This run uses the ASAP7 PDK with modified .lib files. The gates' delay, capacitance and power values were changed, so the results differ from those of the original ASAP7. The other PDK files (.lef, .gds, wire RC) are unchanged.

`config.mk`:
```
export PLATFORM = asap7
export DESIGN_NAME = serial_fa_sequencer
export DESIGN_NICKNAME = d
export VERILOG_FILES = /design/src/rtl/serial_fa_sequencer.sv
export SDC_FILE = /design/constraint.sdc
export NUM_CORES = 1
export LEC_CHECK = 0
export BC_NLDM_LIB_FILES = /design/modified/asap7sc7p5t_AO_RVT_FF_nldm_211120.lib /design/modified/asap7sc7p5t_INVBUF_RVT_FF_nldm_220122.lib /design/modified/asap7sc7p5t_OA_RVT_FF_nldm_211120.lib /design/modified/asap7sc7p5t_SIMPLE_RVT_FF_nldm_211120.lib /design/modified/asap7sc7p5t_SEQ_RVT_FF_nldm_220123.lib
export BUFFER_PORTS_ARGS = -buffer_cell BUFx2_ASAP7_75t_R
export CAP_MARGIN = 20
export CORE_MARGIN = 1
export CORE_UTILIZATION = 51
export CORNER = BC
export DETAILED_ROUTE_END_ITERATION = 6
export PLACE_DENSITY = 0.82
export SLEW_MARGIN = 20
export SYNTH_ARGS = -nofsm -noshare
export SYNTH_HDL_FRONTEND = slang
export SYNTH_SLANG_ARGS = --single-unit
```
`constraint.sdc`:
```
# times in ps, capacitances in fF
create_clock -name CK -period 234 [get_ports CK]
set_input_delay 11.7 -clock CK [delete_from_list [all_inputs] [get_ports CK]]
set_output_delay 11.7 -clock CK [all_outputs]
set_load 1 [all_outputs]
```
`src/rtl/serial_fa_sequencer.sv`:
```
// Bit-serial adder sequencer: feeds an external combinational full adder one
// operand bit pair per clock (LSB first) and collects the sum into a result register.
module serial_fa_sequencer #(
  parameter int WIDTH = 8
) (
  input  logic             CK,
  input  logic             RST,
  input  logic             start,
  input  logic [WIDTH-1:0] a,
  input  logic [WIDTH-1:0] b,
  input  logic             cin,
  output logic             busy,
  output logic             done,
  output logic [WIDTH-1:0] sum,
  output logic             cout,
  output logic             ovf,
  output logic             fa_a,
  output logic             fa_b,
  output logic             fa_cin,
  input  logic             fa_sum,
  input  logic             fa_cout,
  output logic [1:0]       dbg_state
);

  // Handshake: start is sampled only in IDLE. An accepted start captures a/b/cin,
  // and busy then stays high through SHIFT and DONE. done is a single-cycle pulse
  // in DONE. sum/cout/ovf are valid from that pulse until the next completion.
  typedef enum logic [1:0] {
    IDLE  = 2'd0,
    SHIFT = 2'd1,
    DONE  = 2'd2
  } state_t;

  localparam int CW = (WIDTH > 1) ? $clog2(WIDTH) : 1;
  localparam logic [CW-1:0] LAST = CW'(WIDTH - 1);

  state_t           state;
  logic [WIDTH-1:0] a_sr;
  logic [WIDTH-1:0] b_sr;
  logic             carry;
  logic [CW-1:0]    cnt;
  logic [WIDTH-1:0] s_next;

  assign dbg_state = state;
  assign fa_a      = (state == SHIFT) & a_sr[0];
  assign fa_b      = (state == SHIFT) & b_sr[0];
  assign fa_cin    = (state == SHIFT) & carry;

  // Earlier sum bits are kept in WIDTH-1 flops; the current fa_sum completes the word.
  generate
    if (WIDTH == 1) begin : g_one
      assign s_next = fa_sum;
    end else begin : g_multi
      logic [WIDTH-2:0] s_sr;
      assign s_next = {fa_sum, s_sr};
      always_ff @(posedge CK or posedge RST) begin
        if (RST) begin
          s_sr <= '0;
        end else if (state == SHIFT) begin
          s_sr <= s_next[WIDTH-1:1];
        end
      end
    end
  endgenerate

  always_ff @(posedge CK or posedge RST) begin
    if (RST) begin
      state <= IDLE;
      busy  <= 1'b0;
      done  <= 1'b0;
      sum   <= '0;
      cout  <= 1'b0;
      ovf   <= 1'b0;
      a_sr  <= '0;
      b_sr  <= '0;
      carry <= 1'b0;
      cnt   <= '0;
    end else begin
      case (state)
        IDLE: begin
          done <= 1'b0;
          if (start) begin
            a_sr  <= a;
            b_sr  <= b;
            carry <= cin;
            cnt   <= '0;
            busy  <= 1'b1;
            state <= SHIFT;
          end
        end
        SHIFT: begin
          a_sr  <= a_sr >> 1;
          b_sr  <= b_sr >> 1;
          carry <= fa_cout;
          if (cnt == LAST) begin
            // carry holds the carry into the MSB during the last bit
            sum   <= s_next;
            cout  <= fa_cout;
            ovf   <= carry ^ fa_cout;
            cnt   <= '0;
            done  <= 1'b1;
            state <= DONE;
          end else begin
            cnt <= cnt + 1'b1;
          end
        end
        DONE: begin
          done  <= 1'b0;
          busy  <= 1'b0;
          state <= IDLE;
        end
        default: begin
          done  <= 1'b0;
          busy  <= 1'b0;
          state <= IDLE;
        end
      endcase
    end
  end

endmodule

```
`asap7_excerpts/config.mk`:
```
# Excerpt of asap7/config.mk
# A value set with ?= is a default, which the design's own settings replace.
export DONT_USE_CELLS          = *x1p*_ASAP7* *xp*_ASAP7*
export DONT_USE_CELLS          += SDF* ICG*
export MIN_ROUTING_LAYER       ?= M2
export MIN_CLK_ROUTING_LAYER   ?= M4
export MAX_ROUTING_LAYER       ?= M7
```
`asap7_excerpts/tech.lef`:
```
# Excerpt of asap7/lef/asap7_tech_1x_201209.lef
LAYER M1
  TYPE ROUTING ;
  DIRECTION VERTICAL ;
  PITCH 0.036 ;
  WIDTH 0.018 ;
END M1
LAYER M2
  TYPE ROUTING ;
  DIRECTION HORIZONTAL ;
  WIDTH 0.018 ;
  PITCH 0.045 0.036 ;
END M2
LAYER M3
  TYPE ROUTING ;
  DIRECTION VERTICAL ;
  PITCH 0.036 ;
  WIDTH 0.018 ;
END M3
LAYER M4
  TYPE ROUTING ;
  DIRECTION HORIZONTAL ;
  PITCH 0.048 ;
  WIDTH 0.024 ;
END M4
LAYER M5
  TYPE ROUTING ;
  DIRECTION VERTICAL ;
  PITCH 0.048 ;
  WIDTH 0.024 ;
END M5
LAYER M6
  TYPE ROUTING ;
  DIRECTION HORIZONTAL ;
  PITCH 0.064 ;
  WIDTH 0.032 ;
END M6
LAYER M7
  TYPE ROUTING ;
  DIRECTION VERTICAL ;
  PITCH 0.064 ;
  WIDTH 0.032 ;
  TYPE ROUTING ;
  DIRECTION VERTICAL ;
END M7
# Excerpt of asap7/lef/asap7sc7p5t_28_R_1x_220121a.lef
SITE asap7sc7p5t
  CLASS CORE ;
  SIZE 0.054 BY 0.270 ;
END asap7sc7p5t
```
`asap7_excerpts/setRC.tcl`:
```
# Excerpt of asap7/setRC.tcl
# Resistance in kohm and capacitance in fF, per um of wire. Final timing uses extracted values instead.
set_layer_rc -layer M2 -resistance 4.62311E-02 -capacitance 1.84542E-01
set_layer_rc -layer M3 -resistance 3.63251E-02 -capacitance 1.53955E-01
set_layer_rc -layer M4 -resistance 2.03083E-02 -capacitance 1.89434E-01
set_layer_rc -layer M5 -resistance 1.93005E-02 -capacitance 1.71593E-01
set_layer_rc -layer M6 -resistance 1.18619E-02 -capacitance 1.76146E-01
set_layer_rc -layer M7 -resistance 1.25311E-02 -capacitance 1.47030E-01
set_wire_rc -signal -resistance 3.23151E-02 -capacitance 1.73323E-01
set_wire_rc -clock -resistance 5.13971E-02 -capacitance 1.44549E-01
```
`asap7_excerpts/modified/cells.lib`:
```
/* modified .lib (not the original values) */
/* Excerpt of the modified library that the flow read. Cells: for some kinds of gate, the type with
   the most instances after synthesis. It also covers part of the worst setup path after synthesis.
   Delay tables are given for some arcs of that path, cut to the rows and columns near its slews and
   loads. Further tables are examples, with their first few index points only. All files have the
   units and conditions of the first. Other cells, attributes and tables are omitted. */
/* /design/modified/asap7sc7p5t_AO_RVT_FF_nldm_211120.lib (modified) */
library (asap7sc7p5t_AO_RVT_FF_nldm_211120) {
  delay_model : table_lookup;
  capacitive_load_unit (1,ff);
  leakage_power_unit : "1pW";
  time_unit : "1ps";
  voltage_unit : "1V";
  nom_voltage : 0.77;
  lu_table_template (delay_template_7x7_x1) {
    variable_1 : input_net_transition;
    variable_2 : total_output_net_capacitance;
  }
  power_lut_template (power_template_7x7_x1) {
    variable_1 : input_transition_time;
    variable_2 : total_output_net_capacitance;
  }
  cell (AOI21x1_ASAP7_75t_R) {
    area : 0.11664;
    leakage_power () {
      value : 108.262;
    }
    pin (Y) {
      direction : output;
      function : "(!A1 * !B) + (!A2 * !B)";
      timing () {
        related_pin : "A2";
        timing_sense : negative_unate;
        timing_type : combinational;
        cell_rise (delay_template_7x7_x1) {
          index_1 ("20, 40");
          index_2 ("0.36, 0.72");
          values ( \
            "11.6497, 13.1248", \
            "14.5742, 16.3518" \
          );
        }
      }
      internal_power () {
        related_pin : "B";
        when : "(!A1 * !A2)";
        rise_power (power_template_7x7_x1) {
          index_1 ("5, 10, 20");
          index_2 ("0.36, 0.72");
          values ( \
            "0.302064, 0.306511", \
            "0.296981, 0.299448", \
            "0.300928, 0.301811" \
          );
        }
      }
    }
    pin (A1) {
      direction : input;
      capacitance : 1.12821;
      rise_capacitance : 1.11318;
      fall_capacitance : 1.12821;
    }
    pin (A2) {
      direction : input;
      capacitance : 0.991691;
      rise_capacitance : 0.990844;
      fall_capacitance : 0.991691;
    }
    pin (B) {
      direction : input;
      capacitance : 1.12987;
      rise_capacitance : 1.12987;
      fall_capacitance : 1.12761;
    }
  }
}
/* /design/modified/asap7sc7p5t_INVBUF_RVT_FF_nldm_220122.lib (modified) */
library (asap7sc7p5t_INVBUF_RVT_FF_nldm_211120) {
  lu_table_template (delay_template_7x7_x1) {
    variable_1 : input_net_transition;
    variable_2 : total_output_net_capacitance;
  }
  cell (BUFx2_ASAP7_75t_R) {
    area : 0.0729;
    leakage_power () {
      value : 69.5829;
    }
    pin (Y) {
      direction : output;
      function : "A";
    }
    pin (A) {
      direction : input;
      capacitance : 0.582812;
      rise_capacitance : 0.582812;
      fall_capacitance : 0.582473;
    }
  }
  cell (BUFx3_ASAP7_75t_R) {
    area : 0.08748;
    pin (Y) {
      direction : output;
      function : "A";
      timing () {
        related_pin : "A";
        timing_sense : positive_unate;
        timing_type : combinational;
        cell_fall (delay_template_7x7_x1) {
          index_1 ("5, 10, 20");
          index_2 ("2.88, 5.76, 11.52");
          values ( \
            "24.4007, 29.2087, 37.7006", \
            "27.2594, 32.0554, 40.5507", \
            "32.7119, 37.5169, 46.0349" \
          );
        }
      }
    }
    pin (A) {
      direction : input;
      capacitance : 0.700448;
      rise_capacitance : 0.7003;
      fall_capacitance : 0.700448;
    }
  }
  cell (INVx1_ASAP7_75t_R) {
    area : 0.04374;
    leakage_power () {
      value : 27.3976;
    }
    pin (Y) {
      direction : output;
      function : "!A";
    }
    pin (A) {
      direction : input;
      capacitance : 0.779436;
      rise_capacitance : 0.779393;
      fall_capacitance : 0.779436;
    }
  }
  cell (INVx2_ASAP7_75t_R) {
    area : 0.05832;
    pin (Y) {
      direction : output;
      function : "!A";
      timing () {
        related_pin : "A";
        timing_sense : negative_unate;
        timing_type : combinational;
        cell_fall (delay_template_7x7_x1) {
          index_1 ("20, 40");
          index_2 ("1.44, 2.88");
          values ( \
            "12.2284, 17.1314", \
            "15.3463, 21.9724" \
          );
        }
      }
    }
    pin (A) {
      direction : input;
      capacitance : 1.50531;
      rise_capacitance : 1.50422;
      fall_capacitance : 1.50531;
    }
  }
}
/* /design/modified/asap7sc7p5t_OA_RVT_FF_nldm_211120.lib (modified) */
library (asap7sc7p5t_OA_RVT_FF_nldm_211120) {
  lu_table_template (delay_template_7x7_x1) {
    variable_1 : input_net_transition;
    variable_2 : total_output_net_capacitance;
  }
  power_lut_template (power_template_7x7_x1) {
    variable_1 : input_transition_time;
    variable_2 : total_output_net_capacitance;
  }
  cell (OA211x2_ASAP7_75t_R) {
    area : 0.11664;
    leakage_power () {
      value : 149.423;
    }
    pin (Y) {
      direction : output;
      function : "(A1 * B * C) + (A2 * B * C)";
      timing () {
        related_pin : "A1";
        timing_sense : positive_unate;
        timing_type : combinational;
        cell_rise (delay_template_7x7_x1) {
          index_1 ("5, 10");
          index_2 ("1.44, 2.88, 5.76");
          values ( \
            "24.0052, 27.5819, 33.4894", \
            "25.7656, 29.2237, 35.1596" \
          );
        }
      }
      internal_power () {
        related_pin : "C";
        when : "(!A1 * A2 * B)";
        rise_power (power_template_7x7_x1) {
          index_1 ("5, 10");
          index_2 ("1.44, 2.88");
          values ( \
            "0.178985, 0.183664", \
            "0.177325, 0.181845" \
          );
        }
      }
    }
    pin (A1) {
      direction : input;
      capacitance : 0.481638;
      rise_capacitance : 0.477609;
      fall_capacitance : 0.481638;
    }
    pin (A2) {
      direction : input;
      capacitance : 0.507673;
      rise_capacitance : 0.50736;
      fall_capacitance : 0.507673;
    }
    pin (B) {
      direction : input;
      capacitance : 0.388945;
      rise_capacitance : 0.388945;
      fall_capacitance : 0.382959;
    }
    pin (C) {
      direction : input;
      capacitance : 0.398062;
      rise_capacitance : 0.398062;
      fall_capacitance : 0.390836;
    }
  }
}
/* /design/modified/asap7sc7p5t_SIMPLE_RVT_FF_nldm_211120.lib (modified) */
library (asap7sc7p5t_SIMPLE_RVT_FF_nldm_250407) {
  lu_table_template (delay_template_7x7) {
    variable_1 : input_net_transition;
    variable_2 : total_output_net_capacitance;
  }
  cell (AND2x2_ASAP7_75t_R) {
    area : 0.08748;
    cell_leakage_power : 90.4756;
    leakage_power () {
      value : 90.4756;
    }
    pin (Y) {
      direction : output;
      function : "(A * B)";
      timing () {
        related_pin : "A";
        timing_sense : positive_unate;
        timing_type : combinational;
        cell_rise (delay_template_7x7) {
          index_1 ("5, 10, 20");
          index_2 ("1.44, 2.88");
          values ( \
            "16.8588, 19.7455", \
            "17.984, 20.868", \
            "19.9923, 22.8916" \
          );
        }
      }
    }
    pin (A) {
      direction : input;
      capacitance : 0.712564;
      rise_capacitance : 0.712564;
      fall_capacitance : 0.698337;
    }
    pin (B) {
      direction : input;
      capacitance : 0.727034;
      rise_capacitance : 0.725935;
      fall_capacitance : 0.727034;
    }
  }
  cell (NAND2x1_ASAP7_75t_R) {
    area : 0.08748;
    cell_leakage_power : 102.232;
    leakage_power () {
      value : 102.232;
    }
    pin (Y) {
      direction : output;
      function : "(!A) + (!B)";
      timing () {
        related_pin : "A";
        timing_sense : negative_unate;
        timing_type : combinational;
        cell_rise (delay_template_7x7) {
          index_1 ("5, 10");
          index_2 ("0.72, 1.44, 2.88");
          values ( \
            "12.9507, 16.2945, 22.7943", \
            "15.6879, 19.0517, 25.5958" \
          );
        }
      }
    }
    pin (A) {
      direction : input;
      capacitance : 1.26241;
      rise_capacitance : 1.26241;
      fall_capacitance : 1.22301;
    }
    pin (B) {
      direction : input;
      capacitance : 1.26424;
      rise_capacitance : 1.26236;
      fall_capacitance : 1.26424;
    }
  }
  cell (NOR2x1_ASAP7_75t_R) {
    area : 0.08748;
    cell_leakage_power : 61.9284;
    leakage_power () {
      value : 61.9284;
    }
    pin (Y) {
      direction : output;
      function : "(!A * !B)";
      timing () {
        related_pin : "A";
        timing_sense : negative_unate;
        timing_type : combinational;
        cell_rise (delay_template_7x7) {
          index_1 ("5, 10");
          index_2 ("0.72, 1.44, 2.88");
          values ( \
            "10.9831, 14.041, 20.0218", \
            "12.9559, 16.1114, 22.1221" \
          );
        }
      }
    }
    pin (A) {
      direction : input;
      capacitance : 1.20928;
      rise_capacitance : 1.16855;
      fall_capacitance : 1.20928;
    }
    pin (B) {
      direction : input;
      capacitance : 1.22565;
      rise_capacitance : 1.22565;
      fall_capacitance : 1.22348;
    }
  }
  cell (OR3x1_ASAP7_75t_R) {
    area : 0.08748;
    cell_leakage_power : 69.1664;
    leakage_power () {
      value : 69.1664;
    }
    pin (Y) {
      direction : output;
      function : "(A) + (B) + (C)";
      timing () {
        related_pin : "A";
        timing_sense : positive_unate;
        timing_type : combinational;
        cell_rise (delay_template_7x7) {
          index_1 ("5, 10");
          index_2 ("0.72, 1.44");
          values ( \
            "12.0825, 14.6", \
            "13.7846, 16.3052" \
          );
        }
      }
    }
    pin (A) {
      direction : input;
      capacitance : 0.797508;
      rise_capacitance : 0.797508;
      fall_capacitance : 0.79601;
    }
    pin (B) {
      direction : input;
      capacitance : 0.748088;
      rise_capacitance : 0.733781;
      fall_capacitance : 0.748088;
    }
    pin (C) {
      direction : input;
      capacitance : 0.788447;
      rise_capacitance : 0.772459;
      fall_capacitance : 0.788447;
    }
  }
  cell (TIEHIx1_ASAP7_75t_R) {
    area : 0.04374;
    cell_leakage_power : 0.821604;
    leakage_power () {
      value : 0.821604;
    }
    pin (H) {
      direction : output;
      function : "1";
    }
  }
  cell (XOR2x2_ASAP7_75t_R) {
    area : 0.16038;
    cell_leakage_power : 211.345;
    leakage_power () {
      value : 211.345;
    }
    pin (Y) {
      direction : output;
      function : "(A * !B) + (!A * B)";
      timing () {
        related_pin : "A";
        timing_sense : non_unate;
        timing_type : combinational;
        cell_rise (delay_template_7x7) {
          index_1 ("5, 10");
          index_2 ("1.44, 2.88, 5.76");
          values ( \
            "39.1964, 43.5832, 51.0507", \
            "41.6862, 46.08, 53.546" \
          );
        }
      }
    }
    pin (A) {
      direction : input;
      capacitance : 1.06553;
      rise_capacitance : 0.983029;
      fall_capacitance : 1.06553;
    }
    pin (B) {
      direction : input;
      capacitance : 1.15746;
      rise_capacitance : 1.15746;
      fall_capacitance : 1.15046;
    }
  }
}
/* /design/modified/asap7sc7p5t_SEQ_RVT_FF_nldm_220123.lib (modified) */
library (asap7sc7p5t_SEQ_RVT_FF_nldm_220123) {
  lu_table_template (delay_template_7x7) {
    variable_1 : input_net_transition;
    variable_2 : total_output_net_capacitance;
  }
  power_lut_template (passive_power_template_7x1) {
    variable_1 : input_transition_time;
  }
  cell (DFFASRHQNx1_ASAP7_75t_R) {
    area : 0.37908;
    leakage_power () {
      value : 158.257;
    }
    pin (QN) {
      direction : output;
      function : "IQN";
      timing () {
        related_pin : "CLK";
        timing_sense : non_unate;
        timing_type : rising_edge;
        cell_rise (delay_template_7x7) {
          index_1 ("5, 10, 20");
          index_2 ("2.88, 5.76");
          values ( \
            "49.0837, 59.3424", \
            "50.7034, 60.96", \
            "53.5736, 63.8333" \
          );
        }
      }
    }
    pin (CLK) {
      direction : input;
      capacitance : 0.467931;
      rise_capacitance : 0.467931;
      fall_capacitance : 0.467751;
      internal_power () {
        when : "(!D * !RESETN * !SETN * !QN)";
        rise_power (passive_power_template_7x1) {
          index_1 ("5, 10, 20");
          values ( \
            "0.217425, 0.214279, 0.211232" \
          );
        }
      }
    }
    pin (D) {
      direction : input;
      capacitance : 0.579789;
      rise_capacitance : 0.579789;
      fall_capacitance : 0.577075;
    }
    pin (RESETN) {
      direction : input;
      capacitance : 0.746705;
      rise_capacitance : 0.746705;
      fall_capacitance : 0.744282;
    }
    pin (SETN) {
      direction : input;
      capacitance : 1.08295;
      rise_capacitance : 1.08076;
      fall_capacitance : 1.08295;
    }
    ff (IQN,IQNN) {
      clear : "!SETN";
      clocked_on : "CLK";
      next_state : "!D";
      preset : "!RESETN";
    }
  }
}
```
The following results are with the modified .lib, not the original.
# Yosys cells after proc, flatten, opt, wreduce, memory -nomap -nowiden
# Index checks and enable logic that the tools add are counted.
# word_totals
register_bits	41
latchBits	0
mem_bits_rw	0
rom_bits	0
in_bits	22
output_inout_bits	17
word_cells	43
n_memories	0
# classes
n_addsub	1
multipliers	0
div_mod_pow	0
n_lt_le_gt_ge	0
n_eq_ne	4
shifts	0
n_mux	16
n_bitwise	5
n_reduce_logical	6
# op_table
cell	n
$pmux W8 S2	2
$mux W8	2
$reduce_and A2 Y1	4
$mux W3	2
$pmux W3 S2	1
$mux W1	4
$mux W2	2
$pmux W1 S2	2
$pmux W2 S2	1
$add A3 B1 Y3 const B	1
$and A1 B1 Y1	3
$eq A3 B3 Y1 const B	1
$eq A2 B1 Y1 const B	1
$logic_not A2 Y1	1
$ne A2 B1 Y1 const B	1
$ne A2 B2 Y1 const B	1
$reduce_bool A2 Y1	1
$not A1 Y1	1
$xor A1 B1 Y1	1

# Depth between registers and ports, before layout
# logic_depth
depth_word	3
ltp_mapped	6
ltp_nobuf	4

# Least setup slack after synthesis
# No wires, ideal clock.
# synth_timing
path_kind	reg2reg
start	register state[1], in the netlist dbg_state[1]
end	register a_sr[0]
setup_ps	16.4
t_arrival_ps	217.3
required_ps	217.6
path_slack_ps	0.3
path_stages_with_launch	7
path_buffers	3
period_less_slack_ps	233.7
path_cell_list	DFFASRHQNx1 INVx2 BUFx6f AO21x1 BUFx3 BUFx4f AOI21x1
# synth_between
elab_chain_len	3
elab_cells_between_ends	6
classes_between	2 x eq/ne; 1 x mux; 3 x reduce/logical
# synth_rtl
item	line_no	rtl
from (decl)	37	state_t state;
from (signal assigned)	68	state <= IDLE;
from (signal assigned)	88	state <= SHIFT;
from (signal assigned)	102	state <= DONE;
$eq A2 B1 Y1 or $logic_not A2 Y1 (tied branches)	79	case (state)
$reduce_bool A2 Y1 (no source line) or $ne A2 B2 Y1 (tied branches)	--	
$reduce_and A2 Y1 (no source line)	--	
to (signal assigned)	92	a_sr <= a_sr >> 1;
to (decl)	38	logic [WIDTH-1:0] a_sr;
# Several ways; a longest one is shown, not always the timed one.
# A chain may end at the register's enable or synchronous reset.

# Worst setup path in the final report
# layout_timing
start	register state[1], in the netlist dbg_state[1]
end	output fa_b
# layout_between
elab_chain_len	2
# layout_rtl
item	line_no	rtl
$eq A2 B1 Y1	46	assign fa_b = (state == SHIFT) & b_sr[0];
$and A1 B1 Y1	46	
to (decl)	18	output logic fa_b,
# Every way passes these cells.

# The excerpt's cells in the synthesized netlist
# synth_cell_usage
cell_type	n	total_area_um2
DFFASRHQNx1	41	15.542
INVx1	32	1.400
AOI21x1	28	3.266
OR3x1	15	1.312
OA211x2	14	1.633
AND2x2	10	0.875
BUFx2	5	0.364
NOR2x1	4	0.350
NAND2x1	3	0.262
INVx2	3	0.175
BUFx3	2	0.175
XOR2x2	1	0.160
TIEHIx1	1	0.044
other types (11)	38	4.112
total	197	29.670

# Worst setup path after synthesis, arc by arc
# No wires, ideal clock.
# synth_path_start
path_kind	reg2reg
launch_clk_at_ps	0.0
# synth_path_arcs
cell_type	pins	edges	input_slew_ps	fanout	output_load_fF	cell_delay_ps
DFFASRHQNx1	CLK to QN	rise to rise	0.0	5	4.64	53.7
INVx2	A to Y	rise to fall	39.7	2	2.09	18.3
BUFx6f	A to Y	fall to fall	23.0	10	8.23	35.3
AO21x1	B to Y	fall to fall	19.2	1	0.70	22.3
BUFx3	A to Y	fall to fall	9.7	7	6.22	32.6
BUFx4f	A to Y	fall to fall	23.9	10	9.92	41.4
AOI21x1	A2 to Y	fall to rise	28.3	1	0.58	13.8
# synth_capture
t_arrival_ps	217.3
required_ps	217.6
path_slack_ps	0.3

The following results are with the modified .lib, not the original.
==> metrics <==
status finished with violations; violated checks negative setup slack; CP Launch Type flop; placed instance area around 36 um2; DP HPWL 391 um; M2 WL between 150 and 200 um; RSZ-0062 raised after global routing true; Slew HR ~33%; fmax between 3000 and 4000 MHz; # nets final 349; Power, Total approximately 1.2 mW; area growth from synthesis to layout 36.81%; post-synthesis compound-gate area fraction 24.28%; largest family of logic cells by synthesized area compound AO/OA/AOI/OAI gates; Yosys top cell by area DFFASRHQNx1; adder-cell share of the synthesized area 0%; Synth Warn # 1; vias per cell slightly below 6; final period utilization 112.4%; commonest cells in the synthesized netlist DFFASRHQNx1 (41), INVx1 (32), AOI21x1 (28); HP Class primary input to flop; final worst path period need about 260 ps; # diodes 0; Slew @ Worst Pin 213.0 ps; I/O Buffers 38; PwrDens 28,690 nW/um2; DR top layer M5; first-pass GRT wire length slightly above 900 um; layout cell share with drive strength beyond 1 approximately 44%; final setup violating endpoints 20; CTS tree done; routed wl M4 54 um; DRC 0; area share of and/or/nand/nor cells after synthesis 12.78%; Util after Layout approximately three quarters; Clock Tree Buf Depth 2; DRT Pass-1 Iters 4; Vias between 2,000 and 2,500; ys async rst share 100.0%; final wirelength roughly 560 um; total die area slightly above 90 um2; aggregate global-route resource usage between 7 and 8%; critical path capture point type primary output; Worst-path clk slew 48 ps; max-slew violations 0; CP max FO 3; Clock Skews about 6.0 ps; Max Cap Violations 0; Clock Sinks 41; ANT nets after route 0; design area 40.59 um2; grt ovf 0; Worst Path Required 222 ps; CP Data Arrival Time 251 ps; Yosys top cell area share a little over half; Seq/Total Area, Yosys a little over half; total CTS buffers 5; WL M3 approximately 290 um; worst slack at placement 18.34 ps; GP Congestion 0.5159; initial core utilization approximately 54%; clock insertion delay at the later pin of the skew report 72 ps; vias in the first global route about 2,100; average wire per cell in the routed design approximately 1.5 um; Netlist Area Pre-Place just under 30 um2; static leakage between 15 and 20 nW; most common cell in the synthesized netlist DFFASRHQNx1; Die Ht around 9.6 um; Site Rows 27; Cells after Synth just under 200; Synth Flop Type DFFASRHQNx1; Worst Slack Setup Final -29.02 ps; largest net degree at the start of global routing 42; I/O pin cnt 39; Unique masters post-synth 24; XOR/XNOR Fraction of Synth Area less than 1%; top post-synthesis cells by area DFFASRHQNx1 (52%), AOI21x1 (11%), OA211x2 (5.5%); die outline width a little under 10 um; maximum VDD drop slightly below 0.006 V; hold slack roughly 2.1 ps; DR iter-0 viols 67; H-Tree Depth 2; clock root buffer BUFx2; Mean Syn Cell Area about 0.15 um2; Yosys reg bits between 40 and 50; Final Hold Vio Count 0; CP Class flop to primary output; Core Box Area about 55 um2
==> repair_timing <==
item / 4_1_cts / 5_1_grt
endpoints found under the setup margin: 5 / 28
pin swaps: 1 / 0
gates resized for setup: 10 / 8
endpoints found under the hold margin: 24 / 5
setup buffers: 5 / 2
hold buffers: 28 / 5
gates cloned: 0 / 1
==> where the power goes <==
group / switching (mW) / internal [mW] / leakage [nW]
sequential: 0.102 / 0.293 / 4.03
combinational: 0.346 / 0.309 / 14.8
clock: 0.0837 / 0.0311 / 0.372
==> logic make-up after synthesis <==
family                    count (synthesis)
and+or+nand+nor                          43
DFF                                      41
AOI/OAI and AO/OA                        63
other                                     1
xor gates and xnor gates                  1
buffers and inverters                    48
==> final timing paths <==
check                              from      end  slack, ps  cells past startpoint
max                        dbg_state[1]     fa_b        -29                      5
min                                b[2]  b_sr[2]          2                      5
max reg2reg                dbg_state[1]   sum[1]         -3                      6
min reg2reg                     b_sr[2]  b_sr[2]         44                      1
max in group asynchronous           RST   sum[0]        169                      3
min in group asynchronous           RST  a_sr[0]         18                      3
==> through the flow <==
step	TNS, ps	instances
after floorplan	0	237
after global placement	0	333
after detailed placement	0	333
after CTS	-121.0	374
after global routing	-241.7	382
final	-135.0	382
==> layout make-up <==
type	instances	area, um2
Sequential cell	41	15.54
Fill cell	275	14.52
Multi-Input combinational cell	107	11.23
Timing Repair Buffer	96	8.150
Tie cell	41	1.793
Inverter	35	1.618
Tap cell	54	1.575
Clock buffer	7	0.6124
Clock inverter	1	0.07290
==> metal layers <==
layer  track usage (%)  vias to the layer above
M4               3.217                       26
M3               16.92                      143
M2               15.08                     1205
M5               2.696                        0
M7                   0                        -
M1                   -                      869
M6                   0                        0
==> sequential cells by signal, summed over array words and instances (netlist names), 2 cells and up <==
name / flops
sum: 8
cnt: 3
a_sr: 8
g_multi.s_sr: 7
b_sr: 8
dbg_state: 2
==> placed cells by master (no fill, tap or decap), types with 2 or more instances in the layout <==
| cell type | count |
|---|---|
| AND3x1 | 7 |
| AO21x1 | 4 |
| BUFx6f | 11 |
| INVx2 | 2 |
| DFFASRHQNx1 | 41 |
| INVx1 | 31 |
| AND2x2 | 10 |
| OR3x1 | 15 |
| AO22x1 | 5 |
| OA21x2 | 7 |
| BUFx2 | 75 |
| INVx3 | 3 |
| AOI21x1 | 28 |
| OA211x2 | 14 |
| BUFx4f | 4 |
| NOR2x1 | 4 |
| BUFx3 | 12 |
| TIEHIx1 | 41 |
| OR2x2 | 2 |
| OAI21x1 | 3 |
| NAND2x1 | 2 |
==> worst max-delay path, stage by stage (launching register included) <==
cell and delay [ps]:
DFFASRHQNx1 56, BUFx6f 32, NAND2x2 18, BUFx6f 29, NOR2x1 13, BUFx3 29
Note: power is estimated with default switching activity, not from simulation.
